===== src/rtl/fu_div_iter.sv =====
// ---------------------------------------------------------------------------
// fu_div_iter
// Iterative radix-2 restoring divider for the EX stage. One quotient bit is
// resolved per cycle. Latency is fixed for every operand combination,
// including divide-by-zero, so the hazard unit can rely on busy alone.
//
// Ports
//   clk        clock, rising edge
//   rst        asynchronous reset, active high
//   EN         start request, only looked at while idle
//   op_signed  1 = two's-complement divide, 0 = unsigned (captured with EN)
//   A, B       dividend / divisor (captured with EN)
//   res, rem   quotient / remainder, updated once per operation, then held
//   div_zero   set with the result when the captured divisor was zero
//   busy       high in every state except IDLE
//   finish     one-cycle pulse while the new result is first presented
//
// State table
//   state | meaning
//   IDLE  | waiting for EN; operands captured on the accepting edge
//   PREP  | take magnitudes, record result signs, clear accumulator/counter
//   CALC  | WIDTH shift/subtract iterations, one per cycle
//   FIX   | apply signs or divide-by-zero result, load output registers
//   DONE  | finish pulse, always back to IDLE
// ---------------------------------------------------------------------------
module fu_div_iter #(
    parameter int WIDTH = 32,
    parameter int CNT_W = $clog2(WIDTH) + 1
) (
    input  logic             clk,
    input  logic             rst,
    input  logic             EN,
    input  logic             op_signed,
    input  logic [WIDTH-1:0] A,
    input  logic [WIDTH-1:0] B,
    output logic [WIDTH-1:0] res,
    output logic [WIDTH-1:0] rem,
    output logic             div_zero,
    output logic             busy,
    output logic             finish
);

    localparam logic [2:0] S_IDLE = 3'd0;
    localparam logic [2:0] S_PREP = 3'd1;
    localparam logic [2:0] S_CALC = 3'd2;
    localparam logic [2:0] S_FIX  = 3'd3;
    localparam logic [2:0] S_DONE = 3'd4;

    localparam logic [CNT_W-1:0] LAST_ITER = CNT_W'(WIDTH - 1);

    logic [2:0]       state_q, state_d;
    logic [CNT_W-1:0] cnt_q, cnt_d;

    // raw captured operands; a_q is also the divide-by-zero remainder
    logic [WIDTH-1:0] a_q, a_d;
    logic [WIDTH-1:0] b_q, b_d;
    logic             sgn_q, sgn_d;

    logic             neg_quo_q, neg_quo_d;
    logic             neg_rem_q, neg_rem_d;

    // quo_q starts as the dividend magnitude and is shifted out into the
    // accumulator while quotient bits are shifted in from the bottom
    logic [WIDTH-1:0] quo_q, quo_d;
    logic [WIDTH-1:0] acc_q, acc_d;
    logic [WIDTH-1:0] dvs_q, dvs_d;

    logic [WIDTH-1:0] res_q, res_d;
    logic [WIDTH-1:0] rem_q, rem_d;
    logic             dz_q, dz_d;

    logic [WIDTH-1:0] a_mag, b_mag;
    logic [WIDTH:0]   shifted, trial;
    logic [WIDTH-1:0] quo_fix, rem_fix;

    assign a_mag = (sgn_q && a_q[WIDTH-1]) ? -a_q : a_q;
    assign b_mag = (sgn_q && b_q[WIDTH-1]) ? -b_q : b_q;

    // accumulator is always below the divisor, so the shifted value fits
    // in WIDTH+1 bits and the MSB of trial is a clean borrow indicator
    assign shifted = {acc_q, quo_q[WIDTH-1]};
    assign trial   = shifted - {1'b0, dvs_q};

    // MIN / -1 needs no special case: |MIN| is MIN as an unsigned value,
    // the quotient comes out as MIN with neg_quo clear and remainder 0
    assign quo_fix = neg_quo_q ? -quo_q : quo_q;
    assign rem_fix = neg_rem_q ? -acc_q : acc_q;

    always_comb begin
        state_d   = state_q;
        cnt_d     = cnt_q;
        a_d       = a_q;
        b_d       = b_q;
        sgn_d     = sgn_q;
        neg_quo_d = neg_quo_q;
        neg_rem_d = neg_rem_q;
        quo_d     = quo_q;
        acc_d     = acc_q;
        dvs_d     = dvs_q;
        res_d     = res_q;
        rem_d     = rem_q;
        dz_d      = dz_q;

        case (state_q)
            S_IDLE: begin
                if (EN) begin
                    a_d     = A;
                    b_d     = B;
                    sgn_d   = op_signed;
                    state_d = S_PREP;
                end
            end

            S_PREP: begin
                quo_d     = a_mag;
                dvs_d     = b_mag;
                acc_d     = '0;
                cnt_d     = '0;
                neg_quo_d = sgn_q & (a_q[WIDTH-1] ^ b_q[WIDTH-1]);
                neg_rem_d = sgn_q & a_q[WIDTH-1];
                state_d   = S_CALC;
            end

            S_CALC: begin
                if (!trial[WIDTH]) begin
                    acc_d = trial[WIDTH-1:0];
                    quo_d = {quo_q[WIDTH-2:0], 1'b1};
                end else begin
                    acc_d = shifted[WIDTH-1:0];
                    quo_d = {quo_q[WIDTH-2:0], 1'b0};
                end
                cnt_d = cnt_q + 1'b1;
                if (cnt_q == LAST_ITER) begin
                    state_d = S_FIX;
                end
            end

            S_FIX: begin
                if (b_q == '0) begin
                    res_d = '1;
                    rem_d = a_q;
                    dz_d  = 1'b1;
                end else begin
                    res_d = quo_fix;
                    rem_d = rem_fix;
                    dz_d  = 1'b0;
                end
                state_d = S_DONE;
            end

            S_DONE: begin
                state_d = S_IDLE;
            end

            default: begin
                state_d = S_IDLE;
            end
        endcase
    end

    always_ff @(posedge clk or posedge rst) begin
        if (rst) begin
            state_q   <= S_IDLE;
            cnt_q     <= '0;
            a_q       <= '0;
            b_q       <= '0;
            sgn_q     <= 1'b0;
            neg_quo_q <= 1'b0;
            neg_rem_q <= 1'b0;
            quo_q     <= '0;
            acc_q     <= '0;
            dvs_q     <= '0;
            res_q     <= '0;
            rem_q     <= '0;
            dz_q      <= 1'b0;
        end else begin
            state_q   <= state_d;
            cnt_q     <= cnt_d;
            a_q       <= a_d;
            b_q       <= b_d;
            sgn_q     <= sgn_d;
            neg_quo_q <= neg_quo_d;
            neg_rem_q <= neg_rem_d;
            quo_q     <= quo_d;
            acc_q     <= acc_d;
            dvs_q     <= dvs_d;
            res_q     <= res_d;
            rem_q     <= rem_d;
            dz_q      <= dz_d;
        end
    end

    assign res      = res_q;
    assign rem      = rem_q;
    assign div_zero = dz_q;
    assign busy     = (state_q != S_IDLE);
    assign finish   = (state_q == S_DONE);

endmodule

===== config.mk =====
export PLATFORM = ihp-sg13g2
export DESIGN_NAME = fu_div_iter
export DESIGN_NICKNAME = d
export VERILOG_FILES = /design/src/rtl/fu_div_iter.sv
export SDC_FILE = /design/constraint.sdc
export NUM_CORES = 1
export LEC_CHECK = 0
export ABC_AREA = 0
export ABC_CLOCK_PERIOD_IN_PS = 4550
export BUFFER_PORTS_ARGS = -buffer_cell sg13g2_buf_4
export CORE_MARGIN = 20
export CORE_UTILIZATION = 30
export CTS_BUF_LIST = sg13g2_buf_8
export CTS_CLUSTER_SIZE = 4
export DETAILED_ROUTE_END_ITERATION = 8
export GPL_TIMING_DRIVEN = 0
export SLEW_MARGIN = 20
export SYNTH_ARGS = -nofsm -noshare
export SYNTH_HDL_FRONTEND = slang
export SYNTH_SLANG_ARGS = --single-unit

===== constraint.sdc =====
create_clock -name clk -period 4.55 [get_ports clk]
set_input_delay 0.6825 -clock clk [delete_from_list [all_inputs] [get_ports clk]]
set_output_delay 0.6825 -clock clk [all_outputs]
set_load 0.02 [all_outputs]

==> results of run 1 <==
power breakdown:
group / internal [W] / total (W) / switching (W)
sequential: 0.00409 / 0.00457 / 0.000486
clock: 0.00130 / 0.00199 / 0.000690
combinational: 0.00188 / 0.00435 / 0.00247
total: 0.00727 / 0.0109 / 0.00364
layout make-up:
class                   count  area, um^2  share of cell area (%)
inverters                  98         535                    1.75
plain buffers             152        1420                    4.64
clock inverters             2        12.7                  0.0414
flip-flops and latches    237       11600                    37.9
multi-input cells        1166       12300                    40.1
clock buffers              81        1910                    6.23
repair buffers            262        2870                    9.37
registers in the layout (all words and copies together), names as in the netlist, 6 cells and up:
name,flops
res,32
a_q,32
rem,32
dvs_q,32
quo_q,32
cnt_q,6
acc_q,32
b_q,32
worst max-delay path, stage by stage (launching register included):
cell      delay, ps
dfrbpq_1        170
buf_4            90
nor4_2          180
and4_2          240
nand4_1         200
nor4_2          250
nand4_1         150
buf_2           130
nor3_2          100
nor2b_2         140
nand2b_2         90
nor4_2          270
buf_8           170
buf_1           420
buf_16          190
buf_1           230
a21oi_1         150
o21ai_1         110
stage by stage:
stage,power [W],worst slack (ps)
finish,0.0109,1120
CTS,0.0109,1080
detailed placement,0.00892,1110
global route,0.0115,775
global placement,0.00867,666
floorplan,0.00747,1630
worst paths after layout:
| check | slack, ps | endpoint | cells past startpoint | startpoint |
|---|---|---|---|---|
| hold / removal | 290 | rem[30]$_DFFE_PP0P_ | 2 | rem[30]$_DFFE_PP0P_ |
| setup / recovery | 1120 | rem[16]$_DFFE_PP0P_ | 17 | b_q[0]$_DFFE_PP0P_ |
| min in group asynchronous | 800 | res[29]$_DFFE_PP0P_ | 3 | rst |
| setup reg to reg | 1120 | rem[16]$_DFFE_PP0P_ | 17 | b_q[0]$_DFFE_PP0P_ |
| hold reg to reg | 290 | rem[30]$_DFFE_PP0P_ | 2 | rem[30]$_DFFE_PP0P_ |
| max in group asynchronous | 2830 | dvs_q[25]$_DFFE_PP0P_ | 7 | rst |
placed cells by master (no fill, tap or decap), types with 44 or more instances in the layout:
master / instances
mux2_1: 68
buf_8: 85
dfrbpq_1: 237
nand2_1: 179
xor2_1: 55
xnor2_1: 121
inv_1: 98
nor2_1: 104
nand2b_1: 44
a21oi_1: 53
buf_1: 248
buf_4: 138
o21ai_1: 241
per-layer routing:
| metal | vias to the layer above | part of all wire (%) |
|---|---|---|
| Metal2 | 5722 | 48 |
| Metal5 | - | 0.031 |
| Metal1 | 6418 | - |
| Metal4 | 4 | 3.7 |
| Metal3 | 300 | 48 |
logic make-up (layout without fill, tap and decap cells):
family	Yosys count	after routing	synth area share, %
DFF	237	237	44.9
and+or+nand+nor	538	538	18.2
xor gates and xnor gates	176	176	9.88
buffers and inverters	250	595	7.56
muxes	68	68	4.77
AOI/OAI and AO/OA	384	384	14.6
==> run_results.csv, run 1 <==
group,metric,value,unit
sta,rsz0062_at_grt,"no",
sta,max_slew_margin,78.8,%
cells_and_area,fill_cells,5324,
critical_path,cp-start-kind,"flip-flop",
logic_synthesis,yosys_warnings,1,
global_routing,grt_pass1_wl,91100,um
run,max-cap-violations,0,
pwr,leakage,3540,nW
critical_path,required,4740,ps
global_routing,antenna_found_initial,0,
route,drt_first_pass_iters,5,
global_routing,grt-ovfl-total,0,
route,drc_errors,0,
pwr,cellPowerDensity,356,mW/mm^2
status,status,"complete, but fails checks",
sta,tns,0,ps
route,postRouteAntennaNets,0,
global_routing,grt_busiest_layer,"Metal2",
logic_synthesis,synth_top_area_share,44.9,%
route,vias,12400,
sta,tightest_slew,531,ps
sta,max_clock_freq,0.292,GHz
logic_synthesis,syn_area,0.0259,mm^2
cts,clock_sinks,237,
cts,cts_tree,"built",
cts,numCtsBuffers,77,
sta,timing.final.crit_share,75.4,%
critical_path,arrival,3620,ps
global_routing,grtUsagemetal2,16.1,%
sta,slew_viol_final,0,
pwr,vdd_drop_max,9910,uV
die,core_area,0.0843,mm^2
status,violations,"fanout limit",
logic_synthesis,syn_inst,1653,
route,wl_metal2,29200,um
critical_path,crit_fanout,8,
placement,placed_area,0.0287,mm^2
route,drt_wl_total,60400,um
cells_and_area,final_area,0.0307,mm^2
global_routing,grt_max_degree,17,
die,row_count,76,
cells_and_area,drive_above_1_share,14.3,%
route,routedWlPerCell,30.2,um
route,dr_wl_metal4,2250,um
logic_synthesis,synth_ff_type,"dfrbpq_1",
cts,insertion_delay,330,ps
global_routing,use_metal4,0.220,%
critical_path,criticalPathCategory,"flip-flop to flip-flop",
global_routing,track_usage,7.04,%
die,dieArea,0.111,mm^2
hold_path,hp-class,"flip-flop to flip-flop",
die,pin_count,135,
logic_synthesis,syn_avg_cell_area,15.6,um^2
logic_synthesis,synth_seq_cells,237,
sta,fin_worst_skew,12.5,ps
cts,cts_max_level,4,
placement,dp.cells,1915,
route,vias_per_cell,6.23,
cts,cts_resized,0,
global_routing,grt_pass1_vias,12700,
die,die_h,334,um
logic_synthesis,synth_area_leaders,"dfrbpq_1, o21ai_1, xnor2_1",
sta,finalSetupViolations,0,
placement,dp_hpwl,48800,um
sta,hold_viol,0,
die,tapCellCount,0,
logic_synthesis,synth_cell_type_count,37,
die,die_w,334,um
cts,clk_pin_slew,20,ps
cells_and_area,fin_nets,2062,
sta,hold_ws,288,ps
cts,hold_buffers,0,
placement,gp_congestion,0.511,
critical_path,end_kind,"flip-flop",
cts,clockRootBuffer,"buf_8",
logic_synthesis,synth.largest_area_cell,"dfrbpq_1",
global_routing,metal3_usage,12.2,%
die,initial_utilization,30.7,%
cells_and_area,syn2layout_area_growth,18.6,%
logic_synthesis,ys_seq_area_share,44.9,%
placement,numPortBuffers,134,
logic_synthesis,syn_nets,1721,
logic_synthesis,synth_most_common_cell,"o21ai_1",
cells_and_area,num_antenna_cells,0,
cells_and_area,utilization,36.4,%
cts,cts_buffer_depth,3,
logic_synthesis,yosys-top-cells-count,"o21ai_1, dfrbpq_1, nand2_1",
cts,cts_setup_buffers,0,
sta,drv_fanout,1,
sta,period_minus_slack,3430,ps
route,drtIter0Drc,582,
route,metal3_length,28900,um
cells_and_area,final_cells,1998,
Power figures use the tool's default switching activity.
==> inputs of run 2 (changes only) <==
--- a/config.mk
+++ b/config.mk
@@ -5,8 +5,8 @@
 export SDC_FILE = /design/constraint.sdc
 export NUM_CORES = 1
 export LEC_CHECK = 0
-export ABC_AREA = 0
-export ABC_CLOCK_PERIOD_IN_PS = 4550
+export ABC_AREA = 1
+export ABC_CLOCK_PERIOD_IN_PS = 2950
 export BUFFER_PORTS_ARGS = -buffer_cell sg13g2_buf_4
 export CORE_MARGIN = 20
 export CORE_UTILIZATION = 30
==> constraint.sdc (replaced) <==
create_clock -name clk -period 2.95 [get_ports clk]
set_input_delay 0.4425 -clock clk [delete_from_list [all_inputs] [get_ports clk]]
set_output_delay 0.4425 -clock clk [all_outputs]
set_load 0.02 [all_outputs]
==> run_results.csv, run 2 <==
group,metric,value,unit
die,initial_utilization,30.4,%
die,tapCellCount,0,
route,drt_wl_total,67000,um
cts,insertion_delay,330,ps
hold_path,hp-class,"flip-flop to flip-flop",
global_routing,grt_pass1_vias,14400,
global_routing,grt-ovfl-total,0,
critical_path,crit_slowest_cell,"dfrbpq_2",
cells_and_area,layout_common_cells,"buf_1, dfrbpq_1, inv_1",
cells_and_area,fin_nets,2339,
cts,cts_tree,"built",
sta,max_clock_freq,0.241,GHz
pwr,clkPwrFrac,20.0,%
logic_synthesis,synth.largest_area_cell,"dfrbpq_1",
sta,rsz0062_at_grt,"yes",
sta,max_slew_margin,85.8,%
die,die_h,330,um
cells_and_area,drive_above_1_share,24.9,%
placement,gp_congestion,0.480,
global_routing,grtUsagemetal2,19.6,%
logic_synthesis,synth_area_leaders,"dfrbpq_1, xnor2_1, nor2_1",
critical_path,crit_fanout,2,
critical_path,end_kind,"flip-flop",
die,dieArea,0.109,mm^2
sta,slew_viol_final,0,
cts,clk_pin_slew,30,ps
logic_synthesis,synth_most_common_cell,"dfrbpq_1",
status,status,"complete, but fails checks",
die,core_area,0.0832,mm^2
logic_synthesis,ys_seq_area_share,46.0,%
pwr,cellPowerDensity,457,mW/mm^2
pwr,sequentialPowerShare,44.2,%
route,drtIter0Drc,765,
pwr,p_int,0.0106,W
sta,worst_slack,-1200,ps
logic_synthesis,syn_avg_cell_area,15.6,um^2
global_routing,grt_pass1_wl,103000,um
logic_synthesis,synth_seq_cells,237,
cells_and_area,num_antenna_cells,0,
cells_and_area,final_common_cell,"buf_1",
die,die_w,330,um
die,pin_count,135,
sta,tightest_slew,355,ps
global_routing,antenna_found_initial,0,
logic_synthesis,synth_cell_type_count,33,
logic_synthesis,yosys_warnings,1,
status,violations,"fanout limit, setup timing",
route,postRouteAntennaNets,0,
global_routing,track_usage,8.16,%
run,max-cap-violations,0,
placement,pre_cts_ws,-928,ps
cts,clock_sinks,237,
pwr,leakage,3360,nW
pwr,net-switching-power,0.00489,W
critical_path,critPathLaunch,"b_q[0]$_DFFE_PP0P_",
sta,finalSetupViolations,108,
cells_and_area,utilization,40.7,%
logic_synthesis,yosys-top-cells-count,"dfrbpq_1, nor2_1, inv_1",
logic_synthesis,synth.area.mux_share,1.73,%
critical_path,criticalPathCategory,"flip-flop to flip-flop",
pwr,switching_share,31.6,%
global_routing,grt_max_degree,17,
cts,cts_max_level,4,
critical_path,critical_path.endpoint,"dvs_q[9]$_DFFE_PP0P_",
global_routing,grt_busiest_layer,"Metal2",
logic_synthesis,syn_area,0.0252,mm^2
sta,period_minus_slack,4150,ps
global_routing,metal3_usage,13.0,%
route,routedWlPerCell,29.5,um
logic_synthesis,yosys.area_share.simple,19.6,%
route,vias,13500,
critical_path,critPathMaxStageDelay,200,ps
route,vias_per_cell,5.94,
sta,fin_worst_skew,16.5,ps
sta,hold_viol,0,
critical_path,required,3150,ps
pwr,vdd_drop_max,8860,uV
logic_synthesis,syn_inst,1617,
cts,numCtsBuffers,77,
placement,numPortBuffers,134,
global_routing,use_metal4,0.812,%
logic_synthesis,synth_compound_area_share,13.8,%
critical_path,ff2ff_path_depth,48,
critical_path,reg2reg_to,"dvs_q[9]$_DFFE_PP0P_",
critical_path,rrSetupSlack,-1200,ps
logic_synthesis,synth_top_area_share,46.0,%
critical_path,cp-start-kind,"flip-flop",
placement,dp_hpwl,46600,um
sta,timing.final.crit_share,141,%
logic_synthesis,synth_xor_area_share,8.63,%
route,drt_first_pass_iters,4,
critical_path,cpMostUsedCell,"buf_1",
cells_and_area,syn2layout_area_growth,34.1,%
cts,clockRootBuffer,"buf_8",
pwr,pwr-share-comb,35.8,%
sta,drv_fanout,1,
logic_synthesis,synth_comb_area_leader,"simple AND/OR/NAND/NOR gates",
critical_path,arrival,4350,ps
critical_path,timing.rr.start,"b_q[0]$_DFFE_PP0P_",
cts,hold_buffers,0,
logic_synthesis,syn_nets,1685,
logic_synthesis,synth_ff_type,"dfrbpq_1",
route,drc_errors,0,
die,row_count,76,
cts,cts_buffer_depth,3,
[run 2: changes by cell type in the layout (fill, tap and decap cells not counted), moves of 27 or more]
| cell | change |
|---|---|
| nand2_1 | -48 |
| inv_1 | +68 |
| nor2_2 | +38 |
| nand3_1 | +33 |
| mux2_1 | -44 |
| o21ai_1 | -115 |
| a22oi_1 | +32 |
| nor2_1 | +60 |
| buf_8 | +44 |
| xor2_1 | -27 |
| nand2_2 | +103 |
| nor3_1 | -32 |
| a21oi_1 | +50 |
| buf_1 | +169 |
[run 2: final cells by class]
class                      instances  area [um^2]
clock inverter                     2         12.7
inverter                         195         1200
multi-input combinational       1099        11300
fill                            5029        49300
clock buffer                      81         1910
buffer                            80         1280
timing repair buffer             581         6530
sequential                       237        11600
[run 2: cell families after synthesis]
group                  after synthesis
AND/OR/NAND/NOR                    574
buffers and inverters              281
flip-flops                         237
multiplexers                        24
AO/OA/AOI/OAI                      351
XOR/XNOR                           150
[run 2: worst min-delay path by stage]
stage | from | to | slack (ps) | cells past startpoint
3_5_place_dp | cnt_q[5]$_DFFE_PP0P_ | cnt_q[5]$_DFFE_PP0P_ | 290 | 1
2_1_floorplan | cnt_q[5]$_DFFE_PP0P_ | cnt_q[5]$_DFFE_PP0P_ | 260 | 1
3_3_place_gp | cnt_q[5]$_DFFE_PP0P_ | cnt_q[5]$_DFFE_PP0P_ | 270 | 1
6_report | cnt_q[5]$_DFFE_PP0P_ | cnt_q[5]$_DFFE_PP0P_ | 290 | 1
5_1_grt | B[2] | b_q[2]$_DFFE_PP0P_ | 260 | 3
4_1_cts | B[2] | b_q[2]$_DFFE_PP0P_ | 270 | 3
[run 2: timing repair]
item,4_1_cts,5_1_grt
endpoints found under the setup margin,98,124
pin swaps,30,56
resized for setup,115,130
setup buffers,463,122
[run 2: power by group through the flow]
| stage | Clock (W) | Sequential [W] | Combinational [W] |
|---|---|---|---|
| after floorplan | 0 | 0.00682 | 0.00336 |
| after detailed placement | 0 | 0.00683 | 0.00503 |
| after global placement | 0 | 0.00684 | 0.00471 |
| after CTS | 0.00308 | 0.00681 | 0.00533 |
| after global routing | 0.00325 | 0.00694 | 0.00608 |
| final | 0.00309 | 0.00683 | 0.00554 |
[run 2: per-stage QoR]
step	hold slack, ps	setup TNS [ps]	std cells	area, um^2	power [W]
final	293	-70930	2275	33800	0.0155
after global routing	264	-94340	2275	33800	0.0163
after CTS	269	-21440	2405	34200	0.0152
after detailed placement	285	-68660	1862	28000	0.0119
after global placement	272	-156500	1751	27200	0.0116
after floorplan	260	0	1617	25200	0.0102
[run 2: metal layers]
| metal | up-vias | wire [um] |
|---|---|---|
| Metal4 | 9 | 4410 |
| Metal2 | 6240 | 33300 |
| Metal3 | 490 | 29300 |
| Metal5 | - | 40 |
| Metal1 | 6774 | - |
[run 2: worst max-delay path: cells and delay by family (launching register included)]
family | cells | cell delay, ps
simple gates | 6 | 670
compound gates | 1 | 70
xor+xnor | 1 | 120
flops | 1 | 200
buf+inv | 40 | 2910
==> inputs of run 3 (changes only) <==
--- a/config.mk
+++ b/config.mk
@@ -8,12 +8,12 @@
 export ABC_AREA = 1
 export ABC_CLOCK_PERIOD_IN_PS = 2950
 export BUFFER_PORTS_ARGS = -buffer_cell sg13g2_buf_4
-export CORE_MARGIN = 20
 export CORE_UTILIZATION = 30
 export CTS_BUF_LIST = sg13g2_buf_8
-export CTS_CLUSTER_SIZE = 4
+export CTS_CLUSTER_SIZE = 5
 export DETAILED_ROUTE_END_ITERATION = 8
 export GPL_TIMING_DRIVEN = 0
+export SKIP_CTS_REPAIR_TIMING = 1
 export SLEW_MARGIN = 20
 export SYNTH_ARGS = -nofsm -noshare
 export SYNTH_HDL_FRONTEND = slang
==> run_results.csv, run 3 (synthesized netlist as in run 2, its figures left out) <==
group,metric,value,unit
critical_path,required,3110,ps
hold_path,hp-class,"flip-flop to flip-flop",
hold_path,worstHoldEndpoint,"res[15]$_DFFE_PP0P_",
route,drc_errors,0,
sta,tightest_slew,331,ps
cts,cts_buffer_depth,3,
cells_and_area,layout_common_cells,"buf_1, dfrbpq_1, nor2_1",
critical_path,critPathMaxStageDelay,200,ps
route,metal3_length,26500,um
pwr,p_int,0.00992,W
placement,pre_cts_ws,-894,ps
critical_path,cp-start-kind,"flip-flop",
sta,fin_worst_skew,9.90,ps
cells_and_area,syn2layout_area_growth,24.3,%
cells_and_area,final_area,0.0314,mm^2
global_routing,grt_max_degree,9,
status,status,"complete, but fails checks",
route,dr_wl_metal4,2140,um
sta,hold_viol,0,
cells_and_area,fin_nets,2116,
cts,numCtsBuffers,57,
route,vias_per_cell,5.91,
pwr,clkPwrFrac,16.2,%
cells_and_area,num_antenna_cells,0,
placement,gp_congestion,0.491,
cts,clock_sinks,237,
cts,cts_tree,"built",
sta,finalSetupViolations,100,
sta,period_minus_slack,3420,ps
placement,placed_area,0.0280,mm^2
cells_and_area,fill_cells,5179,
pwr,leakage,3470,nW
route,postRouteAntennaNets,0,
die,core_area,0.0832,mm^2
route,drt_wl_total,58200,um
pwr,vdd_drop_max,6590,uV
die,die_h,325,um
sta,max_slew_margin,86.8,%
placement,numPortBuffers,134,
sta,rsz0062_at_grt,"yes",
pwr,switching_share,31.4,%
die,die_w,325,um
sta,max_clock_freq,0.292,GHz
route,topRoutingLayerUsed,"Metal5",
critical_path,rrSetupSlack,-470,ps
pwr,pwr-share-comb,36.7,%
cells_and_area,final_common_cell,"buf_1",
route,wl_metal2,29500,um
die,pin_count,135,
critical_path,reg2reg_to,"dvs_q[8]$_DFFE_PP0P_",
die,initial_utilization,30.4,%
die,tapCellCount,0,
global_routing,grt_pass1_vias,11900,
route,vias,12100,
critical_path,timing.rr.start,"b_q[0]$_DFFE_PP0P_",
status,violations,"setup timing",
global_routing,grt_pass1_wl,83200,um
route,drt_first_pass_iters,5,
critical_path,criticalPathCategory,"flip-flop to flip-flop",
die,row_count,76,
route,routedWlPerCell,28.4,um
route,drtIter0Drc,662,
critical_path,arrival,3580,ps
run,max-cap-violations,0,
pwr,sequentialPowerShare,47.1,%
critical_path,crit_slowest_cell,"dfrbpq_2",
global_routing,grt-ovfl-total,0,
critical_path,critPathBufInv,36,
hold_path,hold-path-cell-count,2,
cts,clk_pin_slew,30,ps
critical_path,crit_fanout,3,
global_routing,antenna_found_initial,0,
sta,drv_fanout,0,
pwr,cellPowerDensity,461,mW/mm^2
cts,clockRootBuffer,"buf_8",
cts,cts_max_level,3,
critical_path,end_kind,"flip-flop",
hold_path,hp-start,"res[15]$_DFFE_PP0P_",
placement,dp_hpwl,46300,um
critical_path,cpMostUsedCell,"buf_1",
global_routing,track_usage,6.78,%
sta,worst_slack,-470,ps
sta,slew_viol_final,0,
die,dieArea,0.106,mm^2
critical_path,crit_family,"buffers and inverters",
cts,insertion_delay,290,ps
sta,timing.final.crit_share,116,%
critical_path,ff2ff_path_depth,43,
pwr,net-switching-power,0.00454,W
cells_and_area,drive_above_1_share,23.6,%
## run 3: cell types whose count changed in the layout (fill, tap and decap cells not counted), sizes merged
cell,delta
buf,-226
inv,-2
## run 3: worst reg2reg max path, delay by kind of cell, from the launching register on
kind | cells | stage delay (ps)
buffers and inverters | 36 | 2420
and+or+nand+nor | 4 | 400
DFF | 1 | 200
AOI/OAI and AO/OA | 2 | 140
xor gates and xnor gates | 1 | 110
## run 3: stage by stage
stage | hold slack, ps | util, % | cells | power (W) | TNS (ps)
after floorplan | 260 | - | 1617 | 0.0102 | 0
after global placement | 272 | 32.7 | 1751 | 0.0116 | -157120
after detailed placement | 291 | 33.7 | 1863 | 0.0119 | -67930
after CTS | 297 | 35.3 | 1921 | 0.0142 | -70670
after global routing | 293 | 37.7 | 2047 | 0.0153 | -56890
final | 297 | 37.7 | 2047 | 0.0145 | -27810
## run 3: how the worst max path moves through the flow
stage / from / endpoint / slack [ps] / cells past startpoint
2_1_floorplan: quo_q[2]$_DFFE_PP0P_ / res[31]$_DFFE_PP0P_ / 150 / 26
3_3_place_gp: rst / res[2]$_DFFE_PP0P_ / -710 / 2
5_1_grt: b_q[0]$_DFFE_PP0P_ / dvs_q[8]$_DFFE_PP0P_ / -780 / 43
3_5_place_dp: b_q[0]$_DFFE_PP0P_ / rem[20]$_DFFE_PP0P_ / -890 / 39
6_report: b_q[0]$_DFFE_PP0P_ / dvs_q[8]$_DFFE_PP0P_ / -470 / 43
4_1_cts: b_q[0]$_DFFE_PP0P_ / rem[20]$_DFFE_PP0P_ / -930 / 39
## run 3: layout make-up
type,instances,area (um^2),area share [%]
flip-flops and latches,237,11600,37.0
inverters,195,1200,3.81
multi-input cells,1099,11200,35.7
repair buffers,375,4560,14.5
clock buffers,58,1370,4.36
plain buffers,83,1410,4.51
## run 3: power groups by stage
stage | Sequential, W | Combinational (W) | Clock [W]
2_1_floorplan | 0.00682 | 0.00336 | 0
3_3_place_gp | 0.00685 | 0.00471 | 0
3_5_place_dp | 0.00683 | 0.00504 | 0
4_1_cts | 0.00680 | 0.00506 | 0.00237
5_1_grt | 0.00693 | 0.00584 | 0.00251
6_report | 0.00681 | 0.00531 | 0.00235
## run 3: routing by layer
metal   up-vias  track usage [%]
Metal3      285             11.4
Metal2     5499             15.9
Metal5        -                0
Metal4        2            0.292
Metal1     6306                -
